`src/rtl/uart_tx_sched.sv`:
```
// Round-robin scheduler that lets NUM_REQ requesters share one UART TX line.
// One frame = start bit, DATA_WIDTH data bits LSB-first, stop bit; bits advance on baud ticks.
module uart_tx_sched #(
  parameter int unsigned NUM_REQ    = 4,
  parameter int unsigned DATA_WIDTH = 8
) (
  input  logic                             clk,
  input  logic                             rst,
  input  logic                             baud,
  input  logic [NUM_REQ-1:0]               req_valid,
  input  logic [NUM_REQ*DATA_WIDTH-1:0]    req_data,
  output logic [NUM_REQ-1:0]               req_ready,
  output logic                             tx,
  output logic                             busy,
  output logic [$clog2(NUM_REQ)-1:0]       grant_id
);

  localparam int unsigned IdW  = $clog2(NUM_REQ);
  localparam int unsigned BitW = (DATA_WIDTH > 1) ? $clog2(DATA_WIDTH) : 1;

  typedef enum logic [1:0] {StIdle, StStart, StData, StStop} state_e;

  state_e                state;
  logic [IdW-1:0]        last_grant;
  logic [IdW-1:0]        winner;
  logic [DATA_WIDTH-1:0] shreg;
  logic [DATA_WIDTH-1:0] shreg_nxt;
  logic [BitW-1:0]       bit_idx;
  logic                  found;
  logic                  grant;
  int unsigned           idx;

  // Search starts just after the last winner and wraps, so every requester gets a turn.
  always_comb begin
    winner = '0;
    found  = 1'b0;
    idx    = 0;
    for (int unsigned k = 1; k <= NUM_REQ; k++) begin
      idx = (32'(last_grant) + k) % NUM_REQ;
      if (!found && req_valid[idx]) begin
        found  = 1'b1;
        winner = IdW'(idx);
      end
    end
  end

  // The stop-ending tick doubles as a grant slot so frames can run back-to-back.
  assign grant = !rst && baud && found && (state == StIdle || state == StStop);

  always_comb begin
    req_ready = '0;
    if (grant) req_ready[winner] = 1'b1;
  end

  assign busy      = (state != StIdle);
  assign shreg_nxt = shreg >> 1;

  always_ff @(posedge clk) begin
    if (rst) begin
      state      <= StIdle;
      tx         <= 1'b1;
      grant_id   <= '0;
      last_grant <= IdW'(NUM_REQ - 1);
      shreg      <= '0;
      bit_idx    <= '0;
    end else if (grant) begin
      state      <= StStart;
      tx         <= 1'b0;
      shreg      <= req_data[winner*DATA_WIDTH +: DATA_WIDTH];
      grant_id   <= winner;
      last_grant <= winner;
      bit_idx    <= '0;
    end else if (baud) begin
      unique case (state)
        StStart: begin
          state   <= StData;
          tx      <= shreg[0];
          bit_idx <= '0;
        end
        StData: begin
          if (bit_idx == BitW'(DATA_WIDTH - 1)) begin
            state <= StStop;
            tx    <= 1'b1;
          end else begin
            bit_idx <= bit_idx + 1'b1;
            shreg   <= shreg_nxt;
            tx      <= shreg_nxt[0];
          end
        end
        StStop: begin
          state <= StIdle;
          tx    <= 1'b1;
        end
        default: tx <= 1'b1;
      endcase
    end
  end

endmodule

```
`config.mk`:
```
export PLATFORM = ihp-sg13g2
export DESIGN_NAME = uart_tx_sched
export DESIGN_NICKNAME = d
export VERILOG_FILES = /design/src/rtl/uart_tx_sched.sv
export SDC_FILE = /design/constraint.sdc
export NUM_CORES = 1
export LEC_CHECK = 0
export BUFFER_PORTS_ARGS = -buffer_cell sg13g2_buf_2
export CORE_MARGIN = 24
export CORE_UTILIZATION = 45
export CTS_BUF_LIST = sg13g2_buf_4 sg13g2_buf_8
export DETAILED_ROUTE_END_ITERATION = 16
export GPL_ROUTABILITY_DRIVEN = 0
export GPL_TIMING_DRIVEN = 0
export HOLD_SLACK_MARGIN = 0.12
export PLACE_DENSITY_LB_ADDON = 0.2
export SLEW_MARGIN = 20
export SYNTH_ARGS = -nofsm -noshare
export SYNTH_HDL_FRONTEND = slang
export SYNTH_SLANG_ARGS = --single-unit
```
`constraint.sdc`:
```
create_clock -name clk -period 1.2 [get_ports clk]
set_input_delay 0.06 -clock clk [delete_from_list [all_inputs] [get_ports clk]]
set_output_delay 0.06 -clock clk [all_outputs]
set_load 0.05 [all_outputs]
```
==> out/results.ini, run 1 <==
[status]
status=complete, no violations

[timing]
worst_pin_slew_ns=0.238
finClkSkew_ns=0.00486
hold_viol_final=0
rsz0062_at_grt=true
drv_fanout=0
slew_headroom=0.905
fin_crit_ns=1.19
max_freq_mhz=842
fin_tns_setup_ns=0
drv_slew=0
fin_crit_sh=0.990
setup_viol=0

[drt]
drtPass1Iterations=4
dr_wl_metal3_um=2600
vias_per_cell=5.56
wl_per_cell_um=23.9
postRouteAntennaNets=0
routed_wl_um=6200
wl_metal2_um=3420
dr_total_vias=1439
wl_metal4_um=171
drc=0
drt_iter0_markers=105

[floorplanning]
die_y_um=120
fp.dieW_um=120
rows=18
ios=47
floorplan.initialDensity=0.479
nWellTaps=0
core-area_mm2=0.00493
die_area_mm2=0.0145

[synthesis]
synth_cell_types=31
synth_top_area_frac=0.373
avgSynthCellArea_um2=14.3
synth_top_cell_by_area=dfrbpq_1
synth_seq_cells=18
yosysSeqAreaShare=0.373
syn_inst=165
synthTopCellsByArea=dfrbpq_1 (37%), o21ai_1 (6.9%), mux2_1 (6.1%)
syn-cell-area_mm2=0.00236
yosys_warnings=1

[clocking]
cts_max_level=2
path_clk_slew_ns=0.04
numCtsBuffers=5
cts_tree=done
clock_latency_ns=0.19
cts_root_buf=buf_4
cts_buffer_depth=2
clock-sinks=18

[setup_path]
path_max_fanout=8
crit_path_end_kind=output pin
cp.arrival_ns=1.13
worstSetupPathType=reg -> out
cp-start-kind=register
required_ns=1.14

[global_routing]
grt_pass1_vias=1400
grt_max_degree=9
antenna_found_initial=0
overflow=0
grt_pass1_wl_um=8990
grt_usage=0.0582

[finish]
antennaDiodeCount=0
finish.net_count=298
drive_gt1_frac=0.317
final_cells=259
fillers=250
syn2layout_area_growth_pct=43.3

[hold_path]
hold_path.class=in -> reg

[placed_design]
place_inst=233
hpwl_um=4700
port_buffers=46

[run]
cap_violations=0

[power_and_ir_drop]
power.density_mw_per_mm2=518
p_leak_uw=0.120
ir_drop_uv=5070

## repair_timing
action / 4_1_cts / 5_1_grt
hold buffers: 2 / 0
hold endpoints to repair: 3 / 0
resized for setup: 18 / 13
setup endpoints to repair: 13 / 12
setup buffers: 3 / 15
pin swaps: 2 / 14
## path summary, 6_finish.rpt
path                  from  slack (ns)  depth (start not counted)           end
max          last_grant[1]        0.01                          7  req_ready[0]
min           req_data[28]        0.13                          3      shreg[4]
max reg2reg  last_grant[1]        0.02                          8      shreg[0]
min reg2reg       shreg[4]        0.30                          2      shreg[4]
## area by class of cell
type | instances | area (um^2) | area share
Buffer | 6 | 81.6 | 0.0241
Clock buffer | 5 | 72.6 | 0.0214
Clock inverter | 2 | 10.9 | 0.00321
Inverter | 15 | 81.6 | 0.0241
Multi-Input combinational cell | 125 | 1360 | 0.400
Sequential cell | 18 | 885 | 0.261
Tie cell | 18 | 131 | 0.0386
Timing Repair Buffer | 70 | 769 | 0.227
## state kept, by name (all words and copies together) (netlist names)
signal	flops
tx	1
last_grant	2
grant_id	2
shreg	8
bit_idx	3
state	2
## worst max-delay path: stages (launching register included)
cell,delay (ns)
dfrbpq_2,0.23
mux2_1,0.17
a22oi_1,0.09
o21ai_1,0.07
buf_4,0.09
buf_16,0.08
nor3_2,0.09
buf_8,0.11
## kinds of logic (layout without fill, tap and decap cells)
logic type | after synthesis | count (layout) | share of synthesized area
buffers and inverters | 21 | 98 | 0.0668
XOR/XNOR | 2 | 2 | 0.0123
AO/OA/AOI/OAI | 48 | 48 | 0.210
other | 1 | 18 | 0.00307
AND/OR/NAND/NOR | 65 | 65 | 0.241
multiplexers | 10 | 10 | 0.0936
flip-flops | 18 | 18 | 0.373
## where the power goes
| part | switching [uW] | internal [uW] | total [uW] |
|---|---|---|---|
| logic | 254 | 288 | 542 |
| clock network | 157 | 158 | 316 |
| registers | 25.8 | 871 | 897 |
## per-stage QoR
| stage | instance area [um^2] | worst slack (ns) | hold WS, ns | total power (uW) | util |
|---|---|---|---|---|---|
| after floorplan | 2490 | 0.106 | 0.221 | 1190 | - |
| after global placement | 2910 | 0.00768 | 0.277 | 1300 | 0.591 |
| after detailed placement | 2950 | -0.271 | 0.285 | 1320 | 0.598 |
| after CTS | 3180 | 0.00200 | 0.123 | 1670 | 0.645 |
| after global routing | 3390 | -0.0741 | 0.130 | 1830 | 0.687 |
| final | 3390 | 0.0122 | 0.129 | 1750 | 0.687 |
## Yosys cell counts, drive strengths merged
cell	number
and2	3
nand3	4
mux4	2
tiehi	1
nor2	17
a221oi	5
or4	1
xor2	1
and3	1
nor3	6
buf	6
a21oi	17
o21ai	18
inv	15
mux2	8
nand4	1
xnor2	1
nand2b	8
dfrbpq	18
or2	3
nor2b	10
nand2	11
a22oi	6
a21o	2
## placed cells by master, fill, tap and decap left out, types with 3 or more instances in the layout
cell / count
nand2b_1: 7
nand3_1: 4
dfrbpq_1: 16
nor3_1: 5
a21oi_2: 3
or2_1: 3
tiehi: 18
buf_8: 5
nor2_2: 6
o21ai_1: 18
inv_1: 17
buf_2: 44
a22oi_1: 6
nor2b_2: 4
nor2_1: 11
nand2_1: 9
buf_4: 11
mux2_1: 8
nor2b_1: 6
buf_1: 17
a21oi_1: 14
a221oi_1: 5
## routing by layer
metal | GRT usage | vias up | share of wire
Metal4 | 0 | 2 | 0.028
Metal2 | 0.150 | 634 | 0.55
Metal5 | 0 | - | 0.0011
Metal1 | - | 760 | -
Metal3 | 0.0898 | 43 | 0.42
(Power assumes the default switching activity.)
==> inputs of run 2 (changes only) <==
--- a/config.mk
+++ b/config.mk
@@ -6,12 +6,12 @@
 export NUM_CORES = 1
 export LEC_CHECK = 0
 export BUFFER_PORTS_ARGS = -buffer_cell sg13g2_buf_2
+export CAP_MARGIN = 20
 export CORE_MARGIN = 24
 export CORE_UTILIZATION = 45
 export CTS_BUF_LIST = sg13g2_buf_4 sg13g2_buf_8
 export DETAILED_ROUTE_END_ITERATION = 16
 export GPL_ROUTABILITY_DRIVEN = 0
-export GPL_TIMING_DRIVEN = 0
 export HOLD_SLACK_MARGIN = 0.12
 export PLACE_DENSITY_LB_ADDON = 0.2
 export SLEW_MARGIN = 20
==> out/results.ini, run 2 (synthesized netlist as in run 1, its figures left out) <==
[status]
status=complete, no violations

[placed_design]
place_area_mm2=0.00294  ; -0.31%
hpwl_um=4860  ; +3.5%
port_buffers=46  ; unchanged

[timing]
slew_headroom=0.919  ; +0.0142
fin_crit_ns=1.16  ; -0.0306 ns
fin_crit_sh=0.964  ; -0.0255
setup_viol=0  ; unchanged
drv_slew=0  ; unchanged
finClkSkew_ns=0.00743  ; +0.00258 ns
drv_fanout=0  ; unchanged
rsz0062_at_grt=true
hold_viol_final=0  ; unchanged
worst_pin_slew_ns=0.203  ; -0.0357 ns
max_freq_mhz=864  ; +2.6%

[floorplanning]
nWellTaps=0  ; unchanged
core-area_mm2=0.00493  ; unchanged
die_y_um=120  ; unchanged
ios=47  ; unchanged
floorplan.initialDensity=0.479  ; unchanged
rows=18  ; unchanged
fp.dieW_um=120  ; unchanged
die_area_mm2=0.0145  ; unchanged

[clocking]
clock-sinks=18  ; unchanged
numCtsBuffers=5  ; unchanged
cts_tree=done
cts_root_buf=buf_4
path_clk_slew_ns=0.04  ; about the same
clock_latency_ns=0.19  ; about the same
cts_buffer_depth=2  ; unchanged
cts_max_level=2  ; unchanged

[drt]
drtPass1Iterations=4  ; unchanged
drc=0  ; unchanged
routed_wl_um=5950  ; -4.0%
postRouteAntennaNets=0  ; unchanged
drt_iter0_markers=53  ; -50%
vias_per_cell=5.59  ; +0.61%
dr_total_vias=1403  ; -2.5%
wl_per_cell_um=23.7  ; -0.93%

[finish]
multi_input_area_mm2=0.00134  ; -1.3%
largest_reg_flops=8  ; unchanged
syn2layout_area_growth_pct=35.5
fillers=265  ; +6.0%
final_common_cell=buf_2
mostFrequentLayoutCells=buf_2 (47), o21ai_1 (18), tiehi (18)
finish.net_count=290  ; -2.7%
stdcell_area_mm2=0.00320  ; -5.4%
area.sequential_um2=884  ; -0.20%
final_util=0.650  ; -0.0372
largest-register=shreg
antennaDiodeCount=0  ; unchanged
largest_registers=shreg x8, bit_idx x3
drive_gt1_frac=0.283  ; -0.0337

[setup_path]
cp.arrival_ns=1.22  ; +0.09 ns
path_max_fanout=6  ; -2
crit_path_end_kind=register
worstSetupPathType=reg -> reg
required_ns=1.27  ; +0.13 ns
cp-start-kind=register

[power_and_ir_drop]
power_frac_comb=0.270  ; -0.039
p_sw_uw=409  ; -6.3%
power.density_mw_per_mm2=516  ; -0.31%
ir_drop_uv=9640  ; +90%
power.internal_uw=1250  ; -5.5%
sw_frac_of_total=0.247  ; -0.00163
p_leak_uw=0.126  ; +4.3%
clkPwrFrac=0.190  ; +0.010
power_frac_seq=0.540  ; +0.029

[hold_path]
hold_path.class=in -> reg

[global_routing]
overflow=0  ; unchanged
grt_pass1_wl_um=9140  ; +1.8%
grt_usage=0.0582  ; unchanged
grt_pass1_vias=1456  ; +4.0%
grt_max_degree=9  ; unchanged
antenna_found_initial=0  ; unchanged

[run]
cap_violations=0  ; unchanged

## run 2: cell types whose count changed in the layout (fill, tap and decap cells not counted), moves of 2 or more
cell           delta
buf_16            -2
nor2_2            -4
dlygate4sd3_1     +3
buf_8             -2
nor2_1            +4
buf_1             -6
buf_4             -4
buf_2             +3
## run 2: through the flow
| stage | setup TNS (ns) | setup slack, ns | instances | hold WS [ns] | power [uW] |
|---|---|---|---|---|---|
| floorplan | 0 | 0.106 | 182 | 0.221 | 1190 |
| global placement | 0 | 0.0744 | 235 | 0.213 | 1300 |
| detailed placement | 0 | 0.0529 | 235 | 0.213 | 1310 |
| CTS | -0.000371 | -0.000241 | 248 | 0.124 | 1640 |
| global route | -0.0649 | -0.0268 | 251 | 0.134 | 1730 |
| finish | 0 | 0.0428 | 251 | 0.136 | 1650 |
## run 2: cell type report
class | instances | area share
Tie cell | 18 | 0.0408
Sequential cell | 18 | 0.276
Clock buffer | 5 | 0.0227
Clock inverter | 2 | 0.00340
Multi-Input combinational cell | 125 | 0.417
Timing Repair Buffer | 68 | 0.215
Inverter | 15 | 0.0255
## run 2: power by group through the flow
stage	combinational, uW	clock [uW]	sequential (uW)
2_1_floorplan	278	0	914
3_3_place_gp	398	0	900
3_5_place_dp	405	0	902
4_1_cts	425	321	893
5_1_grt	486	344	898
6_report	447	314	894
## run 2: worst paths after layout
path,slack [ns],end,cells past startpoint,from
setup / recovery,0.04,shreg[0],7,last_grant[1]
setup reg to reg,0.04,shreg[0],7,last_grant[1]
hold / removal,0.14,shreg[4],3,req_data[28]
hold reg to reg,0.29,shreg[5],2,shreg[5]
## run 2: what timing repair did
item	in CTS	in global routing
hold buffers	5	0
setup endpoints to repair	3	11
hold endpoints to repair	4	0
pin swaps	0	5
gates resized for setup	6	9
setup buffers	1	3
## run 2: critical path, stage by stage (launching register included)
cell and delay (ns):
dfrbpq_2 0.22, nand2_1 0.07, a21oi_2 0.08, nor2b_2 0.13, buf_2 0.10, mux4_1 0.24
a221oi_1 0.14, nor2_1 0.05
## run 2: per-layer routing
metal	track usage	wire [um]	vias to the layer above
Metal2	0.151	3320	621
Metal4	0.00230	198	0
Metal3	0.0873	2430	38
Metal1	-	-	744
Metal5	0	0	-
==> inputs of run 3 (changes only) <==
==> constraint.sdc (replaced) <==
create_clock -name clk -period 1.4 [get_ports clk]
set_input_delay 0.07 -clock clk [delete_from_list [all_inputs] [get_ports clk]]
set_output_delay 0.07 -clock clk [all_outputs]
set_load 0.05 [all_outputs]
==> out/results.ini, run 3 (synthesized netlist as in run 1, its figures left out) <==
[global_routing]
grt_util_metal4=0  ; -0.00230
grt_pass1_vias=1361  ; -6.5%
metal2_usage=0.147  ; -0.00427
grt_pass1_wl_um=8770  ; -4.1%
antenna_found_initial=0  ; unchanged
grt_usage=0.0562  ; -0.00200
busiest_layer=Metal2
gr-usage-metal3=0.0853  ; -0.00201
grt_max_degree=9  ; unchanged
overflow=0  ; unchanged

[clocking]
path_clk_slew_ns=0.04  ; about the same
cts_buffer_depth=2  ; unchanged
cts_resized=0  ; -6
cts_max_level=2  ; unchanged
numCtsBuffers=5  ; unchanged
clock_latency_ns=0.19  ; about the same
clock-sinks=18  ; unchanged
cts_root_buf=buf_4
cts_tree=done

[floorplanning]
die_area_mm2=0.0145  ; unchanged
rows=18  ; unchanged
ios=47  ; unchanged
fp.dieW_um=120  ; unchanged
nWellTaps=0  ; unchanged
core-area_mm2=0.00493  ; unchanged
floorplan.initialDensity=0.479  ; unchanged
die_y_um=120  ; unchanged

[setup_path]
required_ns=1.33  ; +0.06 ns
worstSetupPathType=reg -> out
cp-start-kind=register
crit_path_end_kind=output pin
cp.arrival_ns=1.24  ; +0.02 ns
path_max_fanout=8  ; +2

[placed_design]
port_buffers=46  ; unchanged
hpwl_um=4820  ; -0.73%

[power_and_ir_drop]
power.density_mw_per_mm2=455  ; -12%
p_leak_uw=0.133  ; +5.5%
ir_drop_uv=4420  ; -54%

[drt]
drt_iter0_markers=95  ; +79%
drc=0  ; unchanged
routed_wl_um=5710  ; -4.0%
dr_total_vias=1366  ; -2.6%
postRouteAntennaNets=0  ; unchanged
vias_per_cell=5.69  ; +1.8%
wl_per_cell_um=23.8  ; +0.42%
drtPass1Iterations=4  ; unchanged

[finish]
syn2layout_area_growth_pct=27.4
mostFrequentLayoutCells=buf_2 (48), o21ai_1 (18), dfrbpq_1 (18), tiehi (18), inv_1 (17)
largest-register=shreg
largest_registers=shreg x8, bit_idx x3
drive_gt1_frac=0.258  ; -0.0245
finish.net_count=279  ; -3.8%
antennaDiodeCount=0  ; unchanged
final_util=0.611  ; -0.0390
largest_reg_flops=8  ; unchanged
final_common_cell=buf_2

[timing]
fin_tns_setup_ns=0  ; unchanged
drv_fanout=0  ; unchanged
hold_viol_final=0  ; unchanged
worst_pin_slew_ns=0.249  ; +0.0464 ns
drv_slew=0  ; unchanged
fin_crit_ns=1.31
rsz0062_at_grt=false
slew_headroom=0.901  ; -0.0185
max_freq_mhz=763
setup_viol=0  ; unchanged
fin_crit_sh=0.936
finClkSkew_ns=0.00569  ; -0.00175 ns

[status]
status=complete, no violations

[run]
cap_violations=0  ; unchanged

[hold_path]
hold_path.class=in -> reg

run 3: layer usage:
metal	wire length [um]	part of all wire
Metal2	3260	0.57
Metal3	2390	0.42
Metal4	64	0.011
Metal5	0	0
run 3: final timing paths:
path	startpoint	cells past startpoint	slack, ns	endpoint
max	last_grant[1]	6	0.09	req_ready[0]
min	req_data[28]	3	0.14	shreg[4]
max reg2reg	last_grant[1]	7	0.14	shreg[0]
min reg2reg	shreg[4]	2	0.29	shreg[4]
run 3: critical path, cell delays in order, from the launching register on:
cell and delay, ns:
dfrbpq_1 0.26, mux2_1 0.19, a22oi_1 0.08, o21ai_1 0.09, buf_2 0.13, nor3_1 0.11, buf_2 0.17
run 3: per-stage QoR:
step	cells	total power, uW	setup WS, ns	area (um^2)	hold WS [ns]
2_1_floorplan	182	1020	0.188	2490	0.231
3_3_place_gp	228	1100	0.200	2870	0.229
3_5_place_dp	228	1110	0.158	2870	0.230
6_report	240	1370	0.0900	3010	0.137
5_1_grt	240	1440	0.00662	3010	0.146
4_1_cts	236	1370	0.0463	2970	0.135
run 3: cell type report:
type,instances,area [um^2]
timing repair buffer,57,517
sequential,18,882
fill,281,1920
multi-input combinational,125,1320
clock buffer,5,72.6
clock inverter,2,10.9
tie,18,131
inverter,15,81.6
run 3: power breakdown:
part	switching, uW	internal [uW]
clock network	121	135
registers	24.6	745
logic	183	160
total	329	1040
run 3: repair_timing:
| action | 4_1_cts | 5_1_grt |
|---|---|---|
| endpoints found under the hold margin | 2 | 0 |
| setup endpoints to repair | 0 | 3 |
| setup buffers | 0 | 4 |
| hold buffers | 1 | 0 |
